<file path="src/rtl/izh_step_scheduler_if.sv">
// Host/neuron-tile signal bundle for the Izhikevich timestep scheduler.
// The slave side is the scheduler; the master side is the tile/host driving it.
interface izh_step_scheduler_if #(
    parameter int NEURON_ADR = 4,
    parameter int N_IN       = 32,
    parameter int CNT_W      = 16
);
    logic                  START;
    logic [N_IN-1:0]       SPIKE_VEC;
    logic                  CFG_WE;
    logic [NEURON_ADR:0]   CFG_ADDR;
    logic [31:0]           CFG_DATA;
    logic                  CFG_READY;
    logic                  CFG_ERR;
    logic                  WE;
    logic [NEURON_ADR:0]   A;
    logic [31:0]           DI;
    logic [NEURON_ADR:0]   DPRA;
    logic                  EN;
    logic                  STEP;
    logic                  SPIKE_IN;
    logic                  SPIKE_OUT;
    logic                  BUSY;
    logic                  DONE;
    logic [CNT_W-1:0]      STEP_COUNT;

    modport slave (
        input  START, SPIKE_VEC, CFG_WE, CFG_ADDR, CFG_DATA, SPIKE_IN,
        output CFG_READY, CFG_ERR, WE, A, DI, DPRA, EN, STEP,
        output SPIKE_OUT, BUSY, DONE, STEP_COUNT
    );

    modport master (
        output START, SPIKE_VEC, CFG_WE, CFG_ADDR, CFG_DATA, SPIKE_IN,
        input  CFG_READY, CFG_ERR, WE, A, DI, DPRA, EN, STEP,
        input  SPIKE_OUT, BUSY, DONE, STEP_COUNT
    );
endinterface

</file>
<file path="src/rtl/izh_step_scheduler.sv">
// Timestep controller for one Izhikevich tile: weight loading while idle, then
// presynaptic scan, neuron step, spike-latency wait and completion report.
module izh_step_scheduler #(
    parameter int NEURON_ADR = 4,
    parameter int N_IN       = 32,
    parameter int SPIKE_LAT  = 2,
    parameter int CNT_W      = 16
) (
    input  logic                 CLK,
    input  logic                 RST,
    izh_step_scheduler_if.slave  bus
);
    localparam int AW    = NEURON_ADR + 1;
    localparam int LAT_W = (SPIKE_LAT > 1) ? $clog2(SPIKE_LAT) : 1;

    typedef enum logic [2:0] {
        S_IDLE, S_SCAN, S_DRAIN, S_STEPS, S_WAIT, S_FIN
    } state_t;

    state_t            state, state_nxt;
    logic [AW-1:0]     idx;
    logic [N_IN-1:0]   spk;
    logic [N_IN-1:0]   spk_sh;
    logic              en_r;
    logic [LAT_W-1:0]  wcnt;
    logic              we_r;
    logic [AW-1:0]     a_r;
    logic [31:0]       di_r;
    logic              err_r;
    logic              spike_r;
    logic [CNT_W-1:0]  cnt_r;
    logic              accept, scan_last, wait_last;

    // A simultaneous config write wins over START; the START is simply lost.
    assign accept    = (state == S_IDLE) && bus.START && !bus.CFG_WE;
    assign scan_last = (idx == AW'(N_IN - 1));
    assign wait_last = (wcnt == '0);
    assign spk_sh    = spk >> 1;

    always_ff @(posedge CLK or negedge RST) begin
        if (!RST) state <= S_IDLE;
        else      state <= state_nxt;
    end

    always_comb begin
        state_nxt = state;
        case (state)
            S_IDLE:  if (accept)    state_nxt = S_SCAN;
            S_SCAN:  if (scan_last) state_nxt = S_DRAIN;
            S_DRAIN:                state_nxt = S_STEPS;
            S_STEPS:                state_nxt = S_WAIT;
            S_WAIT:  if (wait_last) state_nxt = S_FIN;
            S_FIN:                  state_nxt = S_IDLE;
            default:                state_nxt = S_IDLE;
        endcase
    end

    // Scan: DPRA is idx itself; the latched vector shifts so bit 0 is always
    // the enable for the address being presented.
    always_ff @(posedge CLK or negedge RST) begin
        if (!RST) begin
            idx  <= '0;
            spk  <= '0;
            en_r <= 1'b0;
        end else if (accept) begin
            idx  <= '0;
            spk  <= bus.SPIKE_VEC;
            en_r <= bus.SPIKE_VEC[0];
        end else if (state == S_SCAN) begin
            if (scan_last) begin
                idx  <= '0;
                en_r <= 1'b0;
            end else begin
                idx  <= idx + AW'(1);
                spk  <= spk_sh;
                en_r <= spk_sh[0];
            end
        end
    end

    // Spike-latency wait and completion bookkeeping on the edge entering FIN.
    always_ff @(posedge CLK or negedge RST) begin
        if (!RST) begin
            wcnt    <= '0;
            spike_r <= 1'b0;
            cnt_r   <= '0;
        end else begin
            if (state == S_STEPS)
                wcnt <= LAT_W'(SPIKE_LAT - 1);
            else if (state == S_WAIT && !wait_last)
                wcnt <= wcnt - LAT_W'(1);
            if (state == S_WAIT && wait_last) begin
                spike_r <= bus.SPIKE_IN;
                cnt_r   <= cnt_r + CNT_W'(1);
            end
        end
    end

    // Host weight port: registered pass-through in IDLE, sticky error otherwise.
    always_ff @(posedge CLK or negedge RST) begin
        if (!RST) begin
            we_r  <= 1'b0;
            a_r   <= '0;
            di_r  <= '0;
            err_r <= 1'b0;
        end else if (state == S_IDLE) begin
            we_r <= bus.CFG_WE;
            if (bus.CFG_WE) begin
                a_r  <= bus.CFG_ADDR;
                di_r <= bus.CFG_DATA;
            end
        end else begin
            we_r <= 1'b0;
            if (bus.CFG_WE) err_r <= 1'b1;
        end
    end

    assign bus.BUSY       = (state != S_IDLE);
    assign bus.CFG_READY  = (state == S_IDLE);
    assign bus.STEP       = (state == S_STEPS);
    assign bus.DONE       = (state == S_FIN);
    assign bus.DPRA       = idx;
    assign bus.EN         = en_r;
    assign bus.WE         = we_r;
    assign bus.A          = a_r;
    assign bus.DI         = di_r;
    assign bus.CFG_ERR    = err_r;
    assign bus.SPIKE_OUT  = spike_r;
    assign bus.STEP_COUNT = cnt_r;
endmodule

</file>
<file path="src/flat_wrapper.sv">
// flat-port wrapper written by rule: the top's interface ports become plain ports
module izh_step_scheduler_flat 
#(
    parameter int NEURON_ADR = 4,
    parameter int N_IN       = 32,
    parameter int SPIKE_LAT  = 2,
    parameter int CNT_W      = 16
)
  (CLK, RST, bus_START, bus_SPIKE_VEC, bus_CFG_WE, bus_CFG_ADDR, bus_CFG_DATA, bus_SPIKE_IN, bus_CFG_READY, bus_CFG_ERR, bus_WE, bus_A, bus_DI, bus_DPRA, bus_EN, bus_STEP, bus_SPIKE_OUT, bus_BUSY, bus_DONE, bus_STEP_COUNT);
  izh_step_scheduler_if #(.NEURON_ADR(NEURON_ADR), .N_IN(N_IN), .CNT_W(CNT_W)) bus_i ();
  input  logic CLK;
  input  logic RST;
  input wire logic [$bits(bus_i.START)-1:0] bus_START;
  input wire logic [$bits(bus_i.SPIKE_VEC)-1:0] bus_SPIKE_VEC;
  input wire logic [$bits(bus_i.CFG_WE)-1:0] bus_CFG_WE;
  input wire logic [$bits(bus_i.CFG_ADDR)-1:0] bus_CFG_ADDR;
  input wire logic [$bits(bus_i.CFG_DATA)-1:0] bus_CFG_DATA;
  input wire logic [$bits(bus_i.SPIKE_IN)-1:0] bus_SPIKE_IN;
  output wire logic [$bits(bus_i.CFG_READY)-1:0] bus_CFG_READY;
  output wire logic [$bits(bus_i.CFG_ERR)-1:0] bus_CFG_ERR;
  output wire logic [$bits(bus_i.WE)-1:0] bus_WE;
  output wire logic [$bits(bus_i.A)-1:0] bus_A;
  output wire logic [$bits(bus_i.DI)-1:0] bus_DI;
  output wire logic [$bits(bus_i.DPRA)-1:0] bus_DPRA;
  output wire logic [$bits(bus_i.EN)-1:0] bus_EN;
  output wire logic [$bits(bus_i.STEP)-1:0] bus_STEP;
  output wire logic [$bits(bus_i.SPIKE_OUT)-1:0] bus_SPIKE_OUT;
  output wire logic [$bits(bus_i.BUSY)-1:0] bus_BUSY;
  output wire logic [$bits(bus_i.DONE)-1:0] bus_DONE;
  output wire logic [$bits(bus_i.STEP_COUNT)-1:0] bus_STEP_COUNT;
  assign bus_i.START = bus_START;
  assign bus_i.SPIKE_VEC = bus_SPIKE_VEC;
  assign bus_i.CFG_WE = bus_CFG_WE;
  assign bus_i.CFG_ADDR = bus_CFG_ADDR;
  assign bus_i.CFG_DATA = bus_CFG_DATA;
  assign bus_i.SPIKE_IN = bus_SPIKE_IN;
  assign bus_CFG_READY = bus_i.CFG_READY;
  assign bus_CFG_ERR = bus_i.CFG_ERR;
  assign bus_WE = bus_i.WE;
  assign bus_A = bus_i.A;
  assign bus_DI = bus_i.DI;
  assign bus_DPRA = bus_i.DPRA;
  assign bus_EN = bus_i.EN;
  assign bus_STEP = bus_i.STEP;
  assign bus_SPIKE_OUT = bus_i.SPIKE_OUT;
  assign bus_BUSY = bus_i.BUSY;
  assign bus_DONE = bus_i.DONE;
  assign bus_STEP_COUNT = bus_i.STEP_COUNT;
  izh_step_scheduler #(.NEURON_ADR(NEURON_ADR), .N_IN(N_IN), .SPIKE_LAT(SPIKE_LAT), .CNT_W(CNT_W)) u_core (.CLK(CLK), .RST(RST), .bus(bus_i));
endmodule
</file>
<file path="config.mk">
export PLATFORM = ihp-sg13g2
export DESIGN_NAME = izh_step_scheduler_flat
export DESIGN_NICKNAME = d
export VERILOG_FILES = /design/src/rtl/izh_step_scheduler_if.sv /design/src/rtl/izh_step_scheduler.sv /design/src/flat_wrapper.sv
export SDC_FILE = /design/constraint.sdc
export NUM_CORES = 1
export LEC_CHECK = 0
export ABC_AREA = 1
export BUFFER_PORTS_ARGS = -buffer_cell sg13g2_buf_2
export CORE_MARGIN = 20
export CORE_UTILIZATION = 30
export CTS_BUF_LIST = sg13g2_buf_8
export DETAILED_ROUTE_END_ITERATION = 7
export GPL_ROUTABILITY_DRIVEN = 0
export GPL_TIMING_DRIVEN = 0
export SYNTH_ARGS = -nofsm -noshare
export SYNTH_HDL_FRONTEND = slang
export SYNTH_SLANG_ARGS = --single-unit
export TNS_END_PERCENT = 5
</file>
<file path="constraint.sdc">
create_clock -name CLK -period 1.37 [get_ports CLK]
set_clock_uncertainty 0.15 [all_clocks]
set_input_delay 0.274 -clock CLK [delete_from_list [all_inputs] [get_ports CLK]]
set_output_delay 0.274 -clock CLK [all_outputs]
set_load 0.02 [all_outputs]
</file>
-- Yosys cells after proc, flatten, opt, wreduce, memory -nomap -nowiden
Cells that the tools add are included.
- register bits: 98
- output and inout bits: 66
- logic and storage cells: 55
- $add $sub $neg: 3
- eq/ne operators: 10
- mux-type cells: 16
- bitwise operators: 2
- reduce and logical (&&, ||, !) cells: 13
- operators by type and width (kind ; count):
    $mux W32 ; 3
    $add A16 B1 Y16 const B ; 1
    $mux W5 ; 3
    $pmux W3 S5 ; 1
    $mux W3 ; 3
    $eq A3 B2 Y1 const B ; 2
    $eq A3 B3 Y1 const B ; 2
    $mux W1 ; 6
    $ne A2 B1 Y1 const B ; 3
    $reduce_and A2 Y1 ; 3
    $add A5 B1 Y5 const B ; 1
    $eq A5 B5 Y1 const B ; 1
    $logic_and A1 B1 Y1 ; 4
    $reduce_bool A2 Y1 ; 2
    $eq A3 B1 Y1 const B ; 1
    $logic_not A3 Y1 ; 1
    $reduce_and A3 Y1 ; 1
    $reduce_bool A3 Y1 ; 1
    $ne A2 B2 Y1 const B ; 1
    $not A1 Y1 ; 2
    $logic_not A1 Y1 ; 1
    $sub A1 B1 Y1 const B ; 1

-- Logic depth before layout (Yosys ltp)
- word-level depth: 5
- mapped depth: 11

-- Worst setup path before layout
Ideal clock, no wire load.
- path kind: register to register
- start: register u_core.state[1]
- end: register u_core.spk[10]
- library setup time: 128 ps
- arrival: 1278 ps
- data required time: 1092 ps
- slack: -186 ps
- cell stages (with the launch flop): 12
- path buffers: 2
- clock period less this slack: 1556 ps
- cells stage by stage: dfrbpq_1 nor2_2 nand2_1 inv_1 nand2_1 buf_2 inv_2 nor2_2 inv_1 buf_2 o21ai_1 o21ai_1
- longest elaborated chain between the ends: 5
- elaborated cells between the ends (all ways): 8
- RTL lines (item ; line ; RTL):
    start: declaration ; izh_step_scheduler.sv:20 ; state_t state, state_nxt;
    start signal: assignment ; izh_step_scheduler.sv:42 ; else state <= state_nxt;
    $logic_not A3 Y1 (*) ; - ;
    net bus_CFG_READY ; flat_wrapper.sv:19 ; output wire logic [$bits(bus_i.CFG_READY)-1:0] bus_CFG_READY;
    $logic_and A1 B1 Y1 (*) (2 in a row) ; izh_step_scheduler.sv:35 ; assign accept = (state == S_IDLE) && bus.START && !bus.CFG_WE;
    $ne A2 B1 Y1 (no source line) / $reduce_bool A2 Y1 (equally long branches) ; - ;
    $reduce_and A2 Y1 (no source line) ; - ;
    end signal: assignment ; izh_step_scheduler.sv:67 ; spk <= bus.SPIKE_VEC;
    end signal: assignment ; izh_step_scheduler.sv:75 ; spk <= spk_sh;
    end: declaration ; izh_step_scheduler.sv:22 ; logic [N_IN-1:0] spk;
The timed path passes the listed nets; every way through them passes the cells marked *.
A chain may end at the register's enable or synchronous reset.

-- Final worst setup path
- start: register u_core.state[1]
- end: register u_core.state[2]
- longest elaborated chain between the ends: 5
- elaborated cells between the ends (all ways): 12
- RTL lines (item ; line):
    $logic_not A3 Y1 ; izh_step_scheduler.sv:35, izh_step_scheduler.sv:47
    $logic_and A1 B1 Y1 (2 in a row) ; izh_step_scheduler.sv:35
    $ne A2 B1 Y1 (no source line) ; -
    $reduce_and A3 Y1 (no source line) ; -
Parallel ways exist; a longest one is shown, timed or not.

==> results.sh <==
export IMPL_worst_ep_arrival_time_ps=1460
export IMPL_ant_nets=0
export IMPL_grt_max_degree=17
export IMPL_cts_buffer_depth=2
export IMPL_powerDensity_mw_per_mm2=1070
export IMPL_layout_common_cells="149 x buf_2, 90 x dfrbpq_1, 60 x buf_1, 44 x o21ai_1, 38 x mux2_1"
export IMPL_gr_total_overflow=0
export IMPL_io_pin_count=140
export IMPL_synthesis_area_mm2=0.00738
export IMPL_fin_nets=673
export IMPL_num_rows=40
export IMPL_seq_area_frac_synth_pct=64.4
export IMPL_syn_area_per_cell_um2=20.7
export IMPL_maxSlewViolCount=0
export IMPL_required_ps=1340
export IMPL_core_area_mm2=0.0237
export IMPL_drive_gt1_share_pct=38.2
export IMPL_critPathMaxStageDelay_ps=190
export IMPL_synth_mux_area_share_pct=9.35
export IMPL_cp_num_buf_inv=13
export IMPL_die_area_mm2=0.0387
export IMPL_antenna_found_initial=0
export IMPL_grt_pass1_vias=3761
export IMPL_drc=0
export IMPL_clock_fmax_mhz=671
export IMPL_dp_hpwl_um=13700
export IMPL_yosysWarnings=1
export IMPL_wl_metal3_um=8400
export IMPL_dr_wl_metal4_um=121
export IMPL_tightestPinTransition_ps=263
export IMPL_max_vdd_ir_drop_mv=12.1
export IMPL_synth_xor_area_share_pct=1.97
export IMPL_switching_share_pct=26.4
export IMPL_fp_dieW_um=197
export IMPL_critPathLaunchType="register"
export IMPL_seq_power_share_pct=50.2
export IMPL_drt_pass1_iterations=4
export IMPL_clkTransAtPathRegs_ps=30
export IMPL_crit_path_start="u_core.state[1]"
export IMPL_violations="fanout limit, setup timing"
export IMPL_syn_inst=356
export IMPL_grt_use_total_pct=6.34
export IMPL_r2r_start="u_core.state[1]"
export IMPL_grt_first_pass_wirelength_um=27200
export IMPL_taps=0
export IMPL_synth_compound_area_share_pct=9.49
export IMPL_cp_max_fo=4
export IMPL_rsz0062_at_grt="yes"
export IMPL_max_cap_violations=0
export IMPL_start_util_pct=31.2
export IMPL_worst_path_max_delay_cell="dfrbpq_2"
export IMPL_combPwrFrac_pct=34.7
export IMPL_yosysUniqueCellTypes=23
export IMPL_max_slew_margin_rel_pct=89.5
export IMPL_status="finished with violations"
export IMPL_final_common_cell="buf_2"
export IMPL_syn_num_nets=430
export IMPL_synth_seq_cells=97
export IMPL_reg2reg_slack_ps=-120
export IMPL_rr_worst_depth=16
export IMPL_synth_comb_area_leader="simple AND/OR/NAND/NOR gates"
export IMPL_cp_depth=16
export IMPL_hold_class="in2reg"
export IMPL_power_switching_uw=2970
export IMPL_clkPwrFrac_pct=15.1
export IMPL_power_internal_uw=8270
export IMPL_leakage_uw=0.900
export IMPL_ctsHtreeMaxLevel=4
export IMPL_wl_um=18200
export IMPL_num_vias=3402
export IMPL_fin_util_pct=44.4
export IMPL_cts_sinks=97
export IMPL_min_from="bus_SPIKE_VEC[31]"
export IMPL_metal2Wirelength_um=9630
export IMPL_via_per_inst=5.56
export IMPL_port_buffer_count=139
export IMPL_min_path_cells=3
export IMPL_critPathCaptureType="register"
export IMPL_setup_slack_ps=-119
export IMPL_path_common_cell="buf_1"
export IMPL_critPathTopFamily="buffers and inverters"
export IMPL_cts_made_buffers=17
export IMPL_first_iter_violations=117
export IMPL_final_hold_viol_count=0
export IMPL_period_minus_slack_ps=1490
export IMPL_die_h_um=197
export IMPL_tns_ps=-1370
export IMPL_cts_tree="done"
export IMPL_synthSimpleGateAreaFrac_pct=11.3
export IMPL_clk_latency_ps=240
export IMPL_drv_fanout=1
export IMPL_cp_cell_sequence="nor2_2 > nand2_2 > buf_1 > buf_1 > buf_1 > buf_1 > buf_1 > buf_1 > buf_1 > buf_1 > buf_1 > buf_1 > buf_1 > buf_1 > buf_1 > nand2_1"
export IMPL_path_class="reg2reg"
export IMPL_areaGrowthSynthToFinish_pct=42.5
export IMPL_n_antenna_cell=0
export IMPL_finalCritPeriodShare_pct=109
export IMPL_root_buffer="buf_8"
export IMPL_wl_per_cell_um=29.7
export IMPL_setup_viol=31
-- layer usage --
layer	global-route usage [%]	vias to the layer above	share of wire, %
Metal1	-	1792	-
Metal3	10.5	32	46
Metal5	0	-	0
Metal2	15.4	1578	53
Metal4	0	0	0.67
-- final timing paths --
path	end
max	u_core.state[2]
min	u_core.spk[31]
max reg2reg	u_core.state[2]
min reg2reg	u_core.bus.STEP_COUNT[15]
max in group asynchronous	u_core.bus.DI[17]
min in group asynchronous	u_core.bus.DI[15]
-- layout make-up --
class | instances | area, um^2
fill | 1413 | 13100
clock buffer | 17 | 401
multi-input combinational | 219 | 2440
inverter | 26 | 194
clock inverter | 15 | 81.6
timing repair buffer | 225 | 2340
sequential | 97 | 4760
buffer | 13 | 287
-- cells by family after synthesis --
logic type      after synthesis
compound gates               73
mux                          38
xor+xnor                     10
simple gates                 98
buf+inv                      40
flops                        97
-- power by group through the flow --
stage,registers [uW],clock network (uW),logic [uW]
after floorplan,6000,0,1340
after CTS,5660,1740,3710
after global routing,5720,1850,4190
after detailed placement,5680,0,2930
final,5640,1700,3900
after global placement,5650,0,2800
-- worst min-delay path, cell delays in order --
cell,delay (ps)
buf_2,60
nand2_1,40
o21ai_1,50
-- cells in the mapped netlist --
cell type,count,area (um^2)
a221oi_1,1,14.5
nor3_1,6,54.4
nand4_1,1,10.9
inv_2,1,7.26
nor2_1,9,65.3
nand2_2,2,21.8
buf_2,2,18.1
a21o_1,1,12.7
nor2b_1,31,281
mux2_1,38,689
inv_1,24,131
nand3_1,10,90.7
o21ai_1,44,399
dfrbpq_1,97,4750
xnor2_1,6,87.1
a22oi_1,16,174
inv_4,1,10.9
a21oi_1,11,99.8
buf_1,12,87.1
xor2_1,4,58.1
nor2_2,3,32.7
nand2_1,34,247
nor3_2,2,32.7
-- what timing repair did --
| item | 4_1_cts | 5_1_grt |
|---|---|---|
| setup buffers | 51 | 6 |
| pin swaps | 20 | 17 |
| hold buffers | 0 | 0 |
| resized for setup | 99 | 24 |
| gates cloned | 0 | 0 |
| setup endpoints to repair | 86 | 58 |
-- state kept, by name (all words and copies together) (netlist names) --
register               count
u_core.bus.A               5
u_core.bus.CFG_ERR         1
u_core.bus.DI             32
u_core.bus.DPRA            5
u_core.bus.EN              1
u_core.bus.SPIKE_OUT       1
u_core.bus.STEP_COUNT     16
u_core.bus.WE              1
u_core.spk                31
u_core.state               3
u_core.wcnt                1
-- stage by stage --
| stage | hold slack [ps] | area, um^2 | worst slack [ps] | total power (uW) | instances |
|---|---|---|---|---|---|
| 5_1_grt | 50.6 | 10500 | -209 | 11800 | 612 |
| 3_3_place_gp | 121 | 8650 | -502 | 8450 | 495 |
| 6_report | 73.1 | 10500 | -119 | 11200 | 612 |
| 4_1_cts | 51.5 | 10300 | -129 | 11100 | 611 |
| 2_1_floorplan | 118 | 7390 | -168 | 7340 | 356 |
| 3_5_place_dp | 126 | 8900 | -586 | 8610 | 529 |
No activity file was read; power rests on OpenSTA's default activity.
